===== src/rtl/core_dispatch_scoreboard_pkg.sv =====
// rtl/core_dispatch_scoreboard_pkg.sv - shared dispatch-stage types for the pending-write scoreboard
package core_dispatch_scoreboard_pkg;

  localparam int NREGS = 16;
  localparam int REG_W = $clog2(NREGS);

  typedef logic [NREGS-1:0] hword;
  typedef logic [REG_W-1:0] reg_num;

  typedef enum logic [1:0] {
    EU_ALU    = 2'd0,
    EU_MUL    = 2'd1,
    EU_LDST   = 2'd2,
    EU_BRANCH = 2'd3
  } eu_sel;

  function automatic hword onehot(input reg_num r);
    hword v;
    v = '0;
    v[r] = 1'b1;
    return v;
  endfunction

endpackage


===== src/rtl/core_dispatch_scoreboard_chain.sv =====
// rtl/core_dispatch_scoreboard_chain.sv - LAT-deep mask+valid shift register with OR reduction
module core_dispatch_scoreboard_chain
  import core_dispatch_scoreboard_pkg::*;
#(
  parameter int LAT = 2
) (
  input  logic i_clk,
  input  logic i_rst,
  input  logic i_push,
  input  hword i_mask,
  output hword o_mask,
  output logic o_valid
);

  hword           r_mask [LAT];
  logic [LAT-1:0] r_valid;

  always_ff @(posedge i_clk or posedge i_rst) begin
    if (i_rst) begin
      for (int i = 0; i < LAT; i++) r_mask[i] <= '0;
      r_valid <= '0;
    end else begin
      r_mask[0]  <= i_mask;
      r_valid[0] <= i_push;
      for (int i = 1; i < LAT; i++) begin
        r_mask[i]  <= r_mask[i-1];
        r_valid[i] <= r_valid[i-1];
      end
    end
  end

  always_comb begin
    o_mask = '0;
    for (int i = 0; i < LAT; i++) o_mask = o_mask | r_mask[i];
  end

  assign o_valid = |r_valid;

endmodule


===== src/rtl/core_dispatch_scoreboard.sv =====
// rtl/core_dispatch_scoreboard.sv - pending-write scoreboard for the dual-issue dispatch stage
module core_dispatch_scoreboard
  import core_dispatch_scoreboard_pkg::*;
#(
  parameter int ALU_LAT    = 2,
  parameter int BRANCH_LAT = 2,
  parameter int MUL_LAT    = 4
) (
  input  logic   i_clk,
  input  logic   i_rst,
  input  logic   i_dispatch_a,
  input  logic   i_dispatch_b,
  input  eu_sel  i_unit_a,
  input  eu_sel  i_unit_b,
  input  logic   i_wb_a,
  input  logic   i_wb_b,
  input  reg_num i_rd_a,
  input  reg_num i_rd_b,
  input  logic   i_ldst_done,
  output hword   o_mask_alu_a,
  output hword   o_mask_alu_b,
  output hword   o_mask_branch,
  output hword   o_mask_mul,
  output hword   o_mask_ldst,
  output logic   o_mul_busy,
  output logic   o_ldst_busy,
  output logic   o_branch_stall,
  output logic   o_wb_stall_branch
);

  localparam int CNT_W     = $clog2(MUL_LAT + 1);
  localparam int STALL_CNT = BRANCH_LAT + 1;

  generate
    if (ALU_LAT < 1 || BRANCH_LAT < 1 || MUL_LAT < 1 || MUL_LAT == BRANCH_LAT) begin : g_bad_params
      $error("core_dispatch_scoreboard: latencies must be >= 1 and MUL_LAT != BRANCH_LAT");
    end
  endgenerate

  // Per-slot record mask; a dispatch without writeback still occupies its EU.
  hword w_rec_a, w_rec_b;
  assign w_rec_a = i_wb_a ? onehot(i_rd_a) : '0;
  assign w_rec_b = i_wb_b ? onehot(i_rd_b) : '0;

  logic w_alu_a_push, w_alu_b_push;
  logic w_br_a, w_br_b, w_br_push;
  logic w_mul_a, w_mul_b, w_mul_push;
  logic w_ldst_a, w_ldst_b, w_ldst_push;
  hword w_br_mask, w_mul_mask, w_ldst_mask;

  assign w_alu_a_push = i_dispatch_a && (i_unit_a == EU_ALU);
  assign w_alu_b_push = i_dispatch_b && (i_unit_b == EU_ALU);
  assign w_br_a       = i_dispatch_a && (i_unit_a == EU_BRANCH);
  assign w_br_b       = i_dispatch_b && (i_unit_b == EU_BRANCH);
  assign w_mul_a      = i_dispatch_a && (i_unit_a == EU_MUL);
  assign w_mul_b      = i_dispatch_b && (i_unit_b == EU_MUL);
  assign w_ldst_a     = i_dispatch_a && (i_unit_a == EU_LDST);
  assign w_ldst_b     = i_dispatch_b && (i_unit_b == EU_LDST);

  assign w_br_push   = w_br_a | w_br_b;
  assign w_mul_push  = w_mul_a | w_mul_b;
  assign w_ldst_push = w_ldst_a | w_ldst_b;

  assign w_br_mask   = (w_br_a ? w_rec_a : '0) | (w_br_b ? w_rec_b : '0);
  assign w_mul_mask  = (w_mul_a ? w_rec_a : '0) | (w_mul_b ? w_rec_b : '0);
  assign w_ldst_mask = (w_ldst_a ? w_rec_a : '0) | (w_ldst_b ? w_rec_b : '0);

  hword w_alu_a_mask, w_alu_b_mask, w_br_chain_mask;
  logic w_alu_a_valid, w_alu_b_valid, w_br_valid;

  core_dispatch_scoreboard_chain #(.LAT(ALU_LAT)) u_chain_alu_a (
    .i_clk   (i_clk),
    .i_rst   (i_rst),
    .i_push  (w_alu_a_push),
    .i_mask  (w_alu_a_push ? w_rec_a : '0),
    .o_mask  (w_alu_a_mask),
    .o_valid (w_alu_a_valid)
  );

  core_dispatch_scoreboard_chain #(.LAT(ALU_LAT)) u_chain_alu_b (
    .i_clk   (i_clk),
    .i_rst   (i_rst),
    .i_push  (w_alu_b_push),
    .i_mask  (w_alu_b_push ? w_rec_b : '0),
    .o_mask  (w_alu_b_mask),
    .o_valid (w_alu_b_valid)
  );

  core_dispatch_scoreboard_chain #(.LAT(BRANCH_LAT)) u_chain_branch (
    .i_clk   (i_clk),
    .i_rst   (i_rst),
    .i_push  (w_br_push),
    .i_mask  (w_br_mask),
    .o_mask  (w_br_chain_mask),
    .o_valid (w_br_valid)
  );

  assign o_mask_alu_a   = w_alu_a_valid ? w_alu_a_mask : '0;
  assign o_mask_alu_b   = w_alu_b_valid ? w_alu_b_mask : '0;
  assign o_mask_branch  = w_br_valid ? w_br_chain_mask : '0;
  assign o_branch_stall = w_br_valid;

  logic [CNT_W-1:0] r_mul_cnt;
  hword             r_mul_mask;
  logic             w_mul_busy;

  always_ff @(posedge i_clk or posedge i_rst) begin
    if (i_rst) begin
      r_mul_cnt  <= '0;
      r_mul_mask <= '0;
    end else if (w_mul_push) begin
      r_mul_cnt  <= CNT_W'(MUL_LAT);
      r_mul_mask <= w_mul_mask;
    end else if (r_mul_cnt != '0) begin
      r_mul_cnt <= r_mul_cnt - CNT_W'(1);
    end
  end

  assign w_mul_busy = (r_mul_cnt != '0);
  assign o_mul_busy = w_mul_busy;
  assign o_mask_mul = w_mul_busy ? r_mul_mask : '0;

  // Branch dispatched now would write back exactly when the multiplier does.
  assign o_wb_stall_branch = (int'(r_mul_cnt) == STALL_CNT);

  a_mul_overlap : assert property (@(posedge i_clk) disable iff (i_rst) !(w_mul_push && w_mul_busy))
    else $error("core_dispatch_scoreboard: multiplier dispatched while busy");

  logic r_ldst_busy;
  hword r_ldst_mask;

  // A new dispatch wins over a coincident done, so the handover has no gap.
  always_ff @(posedge i_clk or posedge i_rst) begin
    if (i_rst) begin
      r_ldst_busy <= 1'b0;
      r_ldst_mask <= '0;
    end else if (w_ldst_push) begin
      r_ldst_busy <= 1'b1;
      r_ldst_mask <= w_ldst_mask;
    end else if (i_ldst_done) begin
      r_ldst_busy <= 1'b0;
      r_ldst_mask <= '0;
    end
  end

  assign o_ldst_busy = r_ldst_busy;
  assign o_mask_ldst = r_ldst_mask;

endmodule


===== config.mk =====
export PLATFORM = ihp-sg13g2
export DESIGN_NAME = core_dispatch_scoreboard
export DESIGN_NICKNAME = d
export VERILOG_FILES = /design/src/rtl/core_dispatch_scoreboard_pkg.sv /design/src/rtl/core_dispatch_scoreboard_chain.sv /design/src/rtl/core_dispatch_scoreboard.sv
export SDC_FILE = /design/constraint.sdc
export NUM_CORES = 1
export LEC_CHECK = 0
export BUFFER_PORTS_ARGS = -buffer_cell sg13g2_buf_2
export CORE_UTILIZATION = 61
export DETAILED_ROUTE_END_ITERATION = 10
export PLACE_DENSITY = 0.88
export SLEW_MARGIN = 20
export SYNTH_ARGS = -nofsm -noshare
export SYNTH_HDL_FRONTEND = slang
export SYNTH_SLANG_ARGS = --single-unit

===== constraint.sdc =====
create_clock -name i_clk -period 4.8 [get_ports i_clk]
set_clock_uncertainty 0.15 [all_clocks]
set_input_delay 0.48 -clock i_clk [delete_from_list [all_inputs] [get_ports i_clk]]
set_output_delay 0.48 -clock i_clk [all_outputs]
set_load 0.01 [all_outputs]

===== ihp-sg13g2_excerpts/config.mk =====
# Some lines of ihp-sg13g2/config.mk
# A value set with ?= is a default, which the design's own settings replace.
export DONT_USE_CELLS += \
sg13g2_lgcp_1 \
sg13g2_sighold \
sg13g2_slgcp_1 \
sg13g2_dfrbp_2
export IO_PLACER_V ?= Metal2
export IO_PLACER_H ?= Metal3
export MIN_ROUTING_LAYER    ?= Metal2
export MAX_ROUTING_LAYER    ?= Metal5

===== ihp-sg13g2_excerpts/tech.lef =====
# Some lines of ihp-sg13g2/lef/sg13g2_tech.lef
LAYER Metal2
  TYPE ROUTING ;
  DIRECTION VERTICAL ;
  PITCH 0.48 ;
  WIDTH 0.20 ;
END Metal2
LAYER Metal3
  TYPE ROUTING ;
  DIRECTION HORIZONTAL ;
  PITCH 0.42 ;
  WIDTH 0.20 ;
END Metal3
LAYER Metal4
  TYPE ROUTING ;
  DIRECTION VERTICAL ;
  PITCH 0.48 ;
  WIDTH 0.20 ;
END Metal4
LAYER Metal5
  TYPE ROUTING ;
  DIRECTION HORIZONTAL ;
  PITCH 0.42 ;
  WIDTH 0.20 ;
END Metal5
# Some lines of ihp-sg13g2/lef/sg13g2_stdcell.lef
SITE CoreSite
  CLASS CORE ;
  SIZE 0.48 BY 3.78 ;
END CoreSite

===== ihp-sg13g2_excerpts/setRC.tcl =====
# Some lines of ihp-sg13g2/setRC.tcl
# kohm/um and pF/um, for estimates until the routed wires are extracted.
set_layer_rc -layer Metal2 -resistance 2.53519E-03 -capacitance 1.69121E-04
set_layer_rc -layer Metal3 -resistance 1.54329E-03 -capacitance 1.82832E-04
set_layer_rc -layer Metal4 -resistance 6.31424E-04 -capacitance 1.66454E-04
set_layer_rc -layer Metal5 -resistance 6.84051E-04 -capacitance 8.57431E-05
set_wire_rc -signal -resistance 2.07259E-03 -capacitance 1.73072E-04
set_wire_rc -clock -resistance 2.48603E-03 -capacitance 1.44812E-04

===== ihp-sg13g2_excerpts/cells.lib =====
/* An excerpt, not the whole library; the values are those that the flow read. It holds, for a
   selection of cell families, the type with the most total area after synthesis of the first run.
   It also covers part of the worst setup path after synthesis of the first run. Delay tables are
   given for some arcs of that path. Other cells, attributes and tables are omitted. */
/* ihp-sg13g2/lib/sg13g2_stdcell_typ_1p20V_25C.lib */
library (sg13g2_stdcell_typ_1p20V_25C) {
  delay_model : table_lookup;
  capacitive_load_unit (1,pf);
  leakage_power_unit : "1pW";
  time_unit : "1ns";
  voltage_unit : "1V";
  input_threshold_pct_fall : 50;
  input_threshold_pct_rise : 50;
  nom_temperature : 25;
  nom_voltage : 1.2;
  output_threshold_pct_fall : 50;
  output_threshold_pct_rise : 50;
  slew_lower_threshold_pct_fall : 20;
  slew_lower_threshold_pct_rise : 20;
  slew_upper_threshold_pct_fall : 80;
  slew_upper_threshold_pct_rise : 80;
  operating_conditions (sg13g2_stdcell_typ_1p20V_25C) {
    process : 1;
    temperature : 25;
    voltage : 1.2;
  }
  lu_table_template (TIMING_DELAY_7x7ds1) {
    variable_1 : input_net_transition;
    variable_2 : total_output_net_capacitance;
  }
  cell (sg13g2_buf_4) {
    area : 14.5152;
    cell_leakage_power : 337.354;
    pin (X) {
      direction : "output";
      function : "A";
      timing () {
        related_pin : "A";
        timing_sense : positive_unate;
        timing_type : combinational;
        cell_fall (TIMING_DELAY_7x7ds1) {
          index_1 ("0.0186, 0.0966, 0.174, 0.3294, 0.6408, 1.263, 2.5074");
          index_2 ("0.001, 0.0936, 0.156, 0.2592, 0.432, 0.72, 1.2");
          values ( \
            "0.0624446, 0.126646, 0.162059, 0.219971, 0.3164, 0.47678, 0.744084", \
            "0.0998451, 0.165055, 0.200625, 0.258456, 0.354944, 0.515315, 0.782426", \
            "0.124525, 0.191821, 0.227359, 0.285247, 0.381483, 0.541902, 0.809068", \
            "0.159644, 0.231784, 0.267445, 0.325087, 0.421314, 0.581694, 0.848629", \
            "0.206049, 0.287523, 0.324136, 0.381138, 0.476863, 0.636349, 0.903047", \
            "0.260422, 0.356317, 0.393672, 0.451581, 0.546171, 0.704788, 0.970741", \
            "0.316414, 0.433542, 0.476436, 0.536923, 0.632485, 0.792146, 1.05667" \
          );
        }
      }
    }
    pin (A) {
      direction : "input";
      capacitance : 0.00370215;
    }
  }
  cell (sg13g2_dfrbpq_1) {
    area : 48.9888;
    cell_leakage_power : 510.516;
    pin (Q) {
      direction : "output";
      function : "IQ";
    }
    pin (CLK) {
      direction : "input";
      capacitance : 0.00276968;
    }
    pin (D) {
      direction : "input";
      capacitance : 0.00141962;
    }
    pin (RESET_B) {
      direction : "input";
      capacitance : 0.00508666;
    }
    ff (IQ,IQN) {
      clear : "RESET_B'";
      clocked_on : "CLK";
      next_state : "D";
    }
  }
  cell (sg13g2_nand3_1) {
    area : 9.072;
    cell_leakage_power : 87.1848;
    pin (Y) {
      direction : "output";
      function : "!(A*B*C)";
      timing () {
        related_pin : "B";
        timing_sense : negative_unate;
        timing_type : combinational;
        cell_rise (TIMING_DELAY_7x7ds1) {
          index_1 ("0.0186, 0.0966, 0.174, 0.3294, 0.6408, 1.263, 2.5074");
          index_2 ("0.001, 0.0234, 0.039, 0.0648, 0.108, 0.18, 0.3");
          values ( \
            "0.0295372, 0.0930953, 0.136422, 0.208544, 0.327595, 0.527243, 0.85908", \
            "0.057047, 0.136423, 0.18092, 0.252667, 0.372284, 0.571684, 0.903882", \
            "0.0721303, 0.171405, 0.220565, 0.294749, 0.414805, 0.614123, 0.946171", \
            "0.0919035, 0.226326, 0.287454, 0.373062, 0.500542, 0.702267, 1.03455", \
            "0.116275, 0.306293, 0.388494, 0.499949, 0.652717, 0.873069, 1.21365", \
            "0.142293, 0.409546, 0.527117, 0.676919, 0.880621, 1.15463, 1.53984", \
            "0.164137, 0.535143, 0.703779, 0.922972, 1.20536, 1.57533, 2.06682" \
          );
        }
      }
    }
    pin (A) {
      direction : "input";
      capacitance : 0.00287977;
    }
    pin (B) {
      direction : "input";
      capacitance : 0.00300949;
    }
    pin (C) {
      direction : "input";
      capacitance : 0.00297917;
    }
  }
  cell (sg13g2_nor2_1) {
    area : 7.2576;
    cell_leakage_power : 82.9235;
    pin (Y) {
      direction : "output";
      function : "!(A+B)";
    }
    pin (A) {
      direction : "input";
      capacitance : 0.00304068;
    }
    pin (B) {
      direction : "input";
      capacitance : 0.00291906;
    }
  }
  cell (sg13g2_or4_1) {
    area : 14.5152;
    cell_leakage_power : 124.109;
    pin (X) {
      direction : "output";
      function : "(A+B+C+D)";
      timing () {
        related_pin : "B";
        timing_sense : positive_unate;
        timing_type : combinational;
        cell_fall (TIMING_DELAY_7x7ds1) {
          index_1 ("0.0186, 0.0966, 0.174, 0.3294, 0.6408, 1.263, 2.5074");
          index_2 ("0.001, 0.0234, 0.039, 0.0648, 0.108, 0.18, 0.3");
          values ( \
            "0.181325, 0.268258, 0.309495, 0.371542, 0.469797, 0.630878, 0.897487", \
            "0.207851, 0.294941, 0.336359, 0.39829, 0.496781, 0.65741, 0.924235", \
            "0.227657, 0.315357, 0.35701, 0.419156, 0.517663, 0.678368, 0.945088", \
            "0.258387, 0.349032, 0.391333, 0.45422, 0.553224, 0.714335, 0.981001", \
            "0.302247, 0.398725, 0.442148, 0.507058, 0.606433, 0.768389, 1.03559", \
            "0.357029, 0.466293, 0.512459, 0.57855, 0.680087, 0.842298, 1.10993", \
            "0.432133, 0.563084, 0.615348, 0.686853, 0.790873, 0.955316, 1.22272" \
          );
        }
      }
    }
    pin (A) {
      direction : "input";
      capacitance : 0.00258785;
    }
    pin (B) {
      direction : "input";
      capacitance : 0.00249715;
    }
    pin (C) {
      direction : "input";
      capacitance : 0.00246439;
    }
    pin (D) {
      direction : "input";
      capacitance : 0.00238229;
    }
  }
}

Cells and area after synthesis of the first run, for the excerpt's cell types
Cells by type: dfrbpq_1 (count 138, total area 6760.5 um2); nor2_1 (count 110, total area 798.3 um2); or4_1 (count 40, total area 580.6 um2); nand3_1 (count 57, total area 517.1 um2); buf_4 (count 15, total area 217.7 um2); other types (23) (count 232, total area 2362.3 um2); all cells (count 592, total area 11236.6 um2).

Slew, load and delay along the worst setup path after synthesis of the first run
Ideal clock, no wire load.

Path type: in2reg. Arrival at the input port: 0.4800 ns.

Arc by arc: buf_16 (pins A->X, edges fall->fall, input slew 0.0000 ns, fanout 8, load 0.0209 pF, cell delay 0.0578 ns, arrival at the output 0.5378 ns); nand3b_1 (pins A_N->Y, edges fall->fall, input slew 0.0193 ns, fanout 1, load 0.0036 pF, cell delay 0.0921 ns, arrival at the output 0.6299 ns); buf_4 (pins A->X, edges fall->fall, input slew 0.0572 ns, fanout 7, load 0.0195 pF, cell delay 0.0939 ns, arrival at the output 0.7238 ns); buf_4 (pins A->X, edges fall->fall, input slew 0.0311 ns, fanout 10, load 0.0278 pF, cell delay 0.0870 ns, arrival at the output 0.8108 ns); or4_1 (pins B->X, edges fall->fall, input slew 0.0362 ns, fanout 1, load 0.0029 pF, cell delay 0.1947 ns, arrival at the output 1.0056 ns); nand3_1 (pins B->Y, edges fall->rise, input slew 0.0419 ns, fanout 1, load 0.0014 pF, cell delay 0.0390 ns, arrival at the output 1.0445 ns).

Data arrival time: 1.0445 ns. Data required time: 4.5310 ns. Path slack: 3.4865 ns.

==> results_dict.tcl, run 1 <==
set metrics [dict create \
    dp_hpwl_um 16400 \
    ys_types 28 \
    hold_path_startpoint "u_chain_alu_a.r_mask[24]$_DFF_PP0_" \
    cts_root_buf "buf_4" \
    grt.total_usage 0.105 \
    chipWidth_um 171 \
    cp_data_required_time_ns 4.17 \
    hold_path_class "reg -> reg" \
    ir_worst_vdd_v 0.00313 \
    port_buffers 102 \
    wl_metal4_um 1000 \
    crit_arrival_ns 1.32 \
    fin_crit_ns 1.95 \
    cts_setup_buffers 0 \
    cts-resized-gates 0 \
    syn_inst 592 \
    io_pins 103 \
    hold_path_end "u_chain_alu_a.r_mask[8]$_DFF_PP0_" \
    coreArea_sq_um 17900 \
    dieArea_sq_um 29100 \
    grt_pass1_vias 4997 \
    failed_checks "fanout limit" \
    max-cap-violations 0 \
    relSlewSlack 0.850 \
    drive_gt1_frac 0.212 \
    initial_core_util 0.627 \
    drv_fanout 1 \
    layout_common_cells "138 x dfrbpq_1, 110 x nor2_1, 102 x buf_2" \
    grt_first_pass_wirelength_um 34900 \
    cp-start-kind "flip-flop" \
    ys_seq_area_frac 0.602 \
    rrSetupSlack_ns 3.94 \
    synthesis.area_sq_um 11200 \
    final-max-slew-violation-count 0 \
    wl_per_cell_um 29.6 \
    p_leak_nw 406 \
    synth-seq-cells 138 \
    grt_overflow 0 \
    critPathLaunch "r_mul_cnt[0]$_DFFE_PP0P_" \
    cts_tree "done" \
    final-setup-viol-count 0 \
    drt-total-wl_um 22400 \
    antenna_found_initial 0 \
    run_status "finished, violations left" \
    metal3WireLength_um 9320 \
    drtPass1Iterations 5 \
    drt_iter0_drc 377 \
    cts.htree.levels 5 \
    r2r-start "r_mul_cnt[0]$_DFFE_PP0P_" \
    syn_nets 611 \
    clk_latency_ns 0.43 \
    hold_viol 0 \
    rsz0062_at_grt "no" \
    clk_pin_slew_ns 0.04 \
    diodes 0 \
    whs_ns 0.0584 \
    highest_layer "Metal5" \
    syn2layout_area_growth_pct 14.5 \
    grt_max_degree 17 \
    crit_fanout 8 \
    fp-row-count 35 \
    clock-sinks 138 \
    vias 5100 \
    tap_cells 0 \
    worst_pin_slew_ns 0.375 \
    yosys_warnings 1 \
    nets 770 \
    max_clock_freq_ghz 0.513 \
    vias_per_cell 6.72 \
    powerDensity_nw_per_um2 199 \
    clockBufferDepth 3 \
    hold_path_depth 0 \
    avgSynthCellArea_sq_um 19.0 \
    final_common_cell "dfrbpq_1" \
    period_share 0.406 \
    r2r_cells 2 \
    place_congestion 0.544 \
    postRouteAntennaNets 0 \
    r2r_end "r_mul_cnt[0]$_DFFE_PP0P_" \
    end_kind "primary output" \
    setup_tns_ns 0 \
    dieHeight_um 171 \
    drc 0 \
    wl_metal2_um 12100 \
    crit_type "reg -> out" \
    cts_buffers 49 \
    postCtsHoldBufs 0 \
]
-- metrics by stage --
stage | setup WS [ns] | utilization | power [W] | cells | instance area [sq um]
2_1_floorplan | 1.61 | - | 0.00172 | 592 | 11200
3_3_place_gp | 2.95 | 0.668 | 0.00174 | 700 | 12000
3_5_place_dp | 2.87 | 0.668 | 0.00175 | 700 | 12000
4_1_cts | 2.84 | 0.719 | 0.00256 | 759 | 12900
5_1_grt | 2.73 | 0.719 | 0.00264 | 759 | 12900
6_report | 2.85 | 0.719 | 0.00257 | 759 | 12900
-- sequential cells by signal (all words and copies together), names as in the netlist --
register and cells:
r_mul_cnt 3, u_chain_alu_a.r_valid 2, u_chain_alu_b.r_valid 2, o_mask_ldst 16, o_ldst_busy 1, u_chain_alu_b.r_mask 32
u_chain_alu_a.r_mask 32, r_mul_mask 16, u_chain_branch.r_valid 2, u_chain_branch.r_mask 32
-- worst max-delay path, cell delays in order (launching register included) --
cell and delay [ns]:
dfrbpq_1 0.22, nor3_1 0.28, buf_1 0.22, nor2b_1 0.08, buf_2 0.09
-- cell type report --
class	count	area (sq um)
Sequential cell	138	6760
Clock inverter	10	54.4
Timing Repair Buffer	165	1380
Fill cell	732	5040
Multi-Input combinational cell	390	3780
Clock buffer	49	856
Inverter	7	38.1
-- synth_stat cells (all sizes together) --
| cell | number | area share |
|---|---|---|
| or3 | 10 | 0.011 |
| buf | 57 | 0.059 |
| nand3b | 7 | 0.0079 |
| nand4 | 33 | 0.032 |
| nor3 | 16 | 0.016 |
| a21oi | 1 | 0.00081 |
| a21o | 12 | 0.014 |
| nor4 | 11 | 0.011 |
| and4 | 1 | 0.0013 |
| nor2 | 112 | 0.073 |
| nor2b | 38 | 0.031 |
| dfrbpq | 138 | 0.60 |
| inv | 7 | 0.0034 |
| nand2b | 11 | 0.0098 |
| nand2 | 12 | 0.0081 |
| or2 | 5 | 0.0040 |
| nand3 | 57 | 0.046 |
| or4 | 40 | 0.052 |
| and2 | 19 | 0.015 |
| o21ai | 5 | 0.0040 |
-- routing by layer --
layer | vias to the layer above | track usage
Metal1 | 2477 | -
Metal2 | 2414 | 0.281
Metal3 | 207 | 0.151
Metal4 | 2 | 0.00156
Metal5 | - | 0
-- worst max path at each step --
stage                                                    end  cells after the start  slack [ns]
after floorplan                      o_ldst_busy$_DFFE_PP0P_                      1        1.61
after global placement    u_chain_alu_b.r_mask[20]$_DFF_PP0_                      6        2.95
after detailed placement  u_chain_alu_b.r_mask[21]$_DFF_PP0_                      6        2.87
after CTS                                     o_mask_mul[14]                      4        2.84
after global routing                          o_mask_mul[14]                      4        2.73
final                                         o_mask_mul[14]                      4        2.85
-- report_power, final --
part | internal (W) | total, W | switching (W)
logic | 0.0000428 | 0.000142 | 0.0000986
registers | 0.00158 | 0.00160 | 0.0000128
clock network | 0.000501 | 0.000829 | 0.000328
total | 0.00213 | 0.00257 | 0.000439
-- cell families after synthesis --
kind of cell,after synthesis,share of synthesized area
AOI/OAI and AO/OA,18,0.0184
and+or+nand+nor,372,0.318
buffers and inverters,64,0.0620
DFF,138,0.602
(Power assumes the default switching activity.)
==> inputs of run 2 (changes only) <==
--- a/config.mk
+++ b/config.mk
@@ -6,9 +6,9 @@
 export NUM_CORES = 1
 export LEC_CHECK = 0
 export BUFFER_PORTS_ARGS = -buffer_cell sg13g2_buf_2
-export CORE_UTILIZATION = 61
+export CORE_UTILIZATION = 56
 export DETAILED_ROUTE_END_ITERATION = 10
-export PLACE_DENSITY = 0.88
+export PLACE_DENSITY = 0.81
 export SLEW_MARGIN = 20
 export SYNTH_ARGS = -nofsm -noshare
 export SYNTH_HDL_FRONTEND = slang
==> constraint.sdc (replaced) <==
create_clock -name i_clk -period 1.97 [get_ports i_clk]
set_clock_uncertainty 0.15 [all_clocks]
set_input_delay 0.197 -clock i_clk [delete_from_list [all_inputs] [get_ports i_clk]]
set_output_delay 0.197 -clock i_clk [all_outputs]
set_load 0.01 [all_outputs]
==> run 2 against run 1 <==
  * The flow still finishes with violations (fanout limit)
  * Clock-buffer cell count is the same
  * Combinational power grew to 2.5 times the previous value
  * Non-clock buffer count grew 23
  * First-iteration DRC count shrank 6.1%
  * Via count shrank 1.5%
  * Worst setup slack lost 2.6 ns
  * Power grew to 3.0 times the previous value
  * Cell count grew 3.0%
  * Sequential cell count is the same
  * Critical path type unchanged
  * Highest routed layer is now Metal4
==> results_dict.tcl, run 2 (synthesis results as in run 1) <==
set metrics [dict create \
    run_status "finished, violations left" \
    failed_checks "fanout limit" \
    vias_per_cell 6.43 \
    seqCellArea_sq_um 6760 \
    clk_latency_ns 0.36 \
    layout_common_cells "138 x dfrbpq_1, 110 x nor2_1, 103 x buf_2" \
    place_congestion 0.538 \
    dp_hpwl_um 15900 \
    max-cap-violations 0 \
    dp_cells 706 \
    clk_pin_slew_ns 0.03 \
    wl_per_cell_um 28.9 \
    dieHeight_um 177 \
    postRouteAntennaNets 0 \
    hold_path_class "in -> reg" \
    setup_tns_ns 0 \
    fp-row-count 37 \
    cp_data_required_time_ns 1.62 \
    hold_viol 0 \
    p_total_w 0.00769 \
    grt_pass1_vias 5235 \
    largestRegisters "u_chain_alu_a.r_mask x32, u_chain_alu_b.r_mask x32, u_chain_branch.r_mask x32" \
    rrSetupSlack_ns 0.98 \
    fillers 833 \
    vias 5026 \
    drt_iter0_drc 354 \
    fin_cells 782 \
    cts_root_buf "buf_8" \
    fin_crit_ns 1.74 \
    crit_fanout 8 \
    cts_tree "done" \
    crit_type "reg -> out" \
    io_pins 103 \
    cts.htree.levels 5 \
    worst_pin_slew_ns 0.374 \
    multiInputGateArea_sq_um 3780 \
    initial_core_util 0.569 \
    dieArea_sq_um 31200 \
    postCtsHoldBufs 17 \
    clock-sinks 138 \
    final_common_cell "dfrbpq_1" \
    cp-start-kind "flip-flop" \
    wl_metal2_um 12400 \
    end_kind "primary output" \
    drc 0 \
    max_clock_freq_ghz 0.575 \
    syn2layout_area_growth_pct 23.2 \
    crit_arrival_ns 1.39 \
    grt.total_usage 0.0994 \
    grt_first_pass_wirelength_um 35600 \
    nets 793 \
    ir_worst_vdd_v 0.00527 \
    tap_cells 0 \
    clockBufferDepth 3 \
    whs_ns 0.0183 \
    r2r_cells 3 \
    coreArea_sq_um 19700 \
    chipWidth_um 177 \
    drv_fanout 1 \
    hold_path_depth 3 \
    drtPass1Iterations 4 \
    metal3WireLength_um 9480 \
    grt_max_degree 17 \
    p_leak_nw 483 \
    cts_setup_buffers 0 \
    relSlewSlack 0.851 \
    wl_metal4_um 714 \
    antenna_found_initial 0 \
    cts-resized-gates 0 \
    drt-total-wl_um 22600 \
    dp_slack_ns 0.554 \
    diodes 0 \
    final-max-slew-violation-count 0 \
    rsz0062_at_grt "no" \
    grt_overflow 0 \
    period_share 0.884 \
    cts_buffers 49 \
    powerDensity_nw_per_um2 555 \
    final-setup-viol-count 0 \
    port_buffers 102 \
    fin_ws_ns 0.229 \
    drive_gt1_frac 0.208 \
]
## run 2: stage by stage
stage	cell area, sq um	util
3_3_place_gp	12000	0.608
4_1_cts	13800	0.701
2_1_floorplan	11200	-
6_report	13800	0.701
5_1_grt	13800	0.701
3_5_place_dp	12000	0.608
## run 2: path summary, 6_finish.rpt
check	start	endpoint
max in group asynchronous	i_rst	u_chain_alu_b.r_mask[9]$_DFF_PP0_
min reg2reg	u_chain_branch.r_mask[23]$_DFF_PP0_	u_chain_branch.r_mask[7]$_DFF_PP0_
max reg2reg	o_mask_ldst[13]$_DFFE_PP0P_	o_mask_ldst[13]$_DFFE_PP0P_
min	i_rd_a[0]	r_mul_mask[12]$_DFFE_PP0P_
max	r_mul_cnt[0]$_DFFE_PP0P_	o_mask_mul[6]
min in group asynchronous	i_rst	u_chain_branch.r_mask[7]$_DFF_PP0_
## run 2: where the power goes
| part | total, W | switching [W] | internal, W |
|---|---|---|---|
| clock network | 0.00343 | 0.00101 | 0.00242 |
| logic | 0.000361 | 0.000240 | 0.000121 |
| registers | 0.00390 | 0.0000273 | 0.00387 |
| total | 0.00769 | 0.00128 | 0.00641 |
## run 2: layout make-up
cell class / count / area share
Multi-Input combinational cell: 390 / 0.273
Clock inverter: 10 / 0.00393
Timing Repair Buffer: 188 / 0.123
Clock buffer: 49 / 0.109
Sequential cell: 138 / 0.488
Inverter: 7 / 0.00288
## run 2: layer usage
layer	part of all wire	vias up	track usage
Metal1	-	2516	-
Metal2	0.55	2376	0.262
Metal3	0.42	134	0.146
Metal4	0.032	0	0.00262
Metal5	0	-	0
## run 2: critical path, cell delays in order, from the launching register on
cell and delay [ns]:
dfrbpq_1 0.20, nor3_1 0.29, buf_1 0.21, buf_1 0.18, nor2b_1 0.06, buf_2 0.09
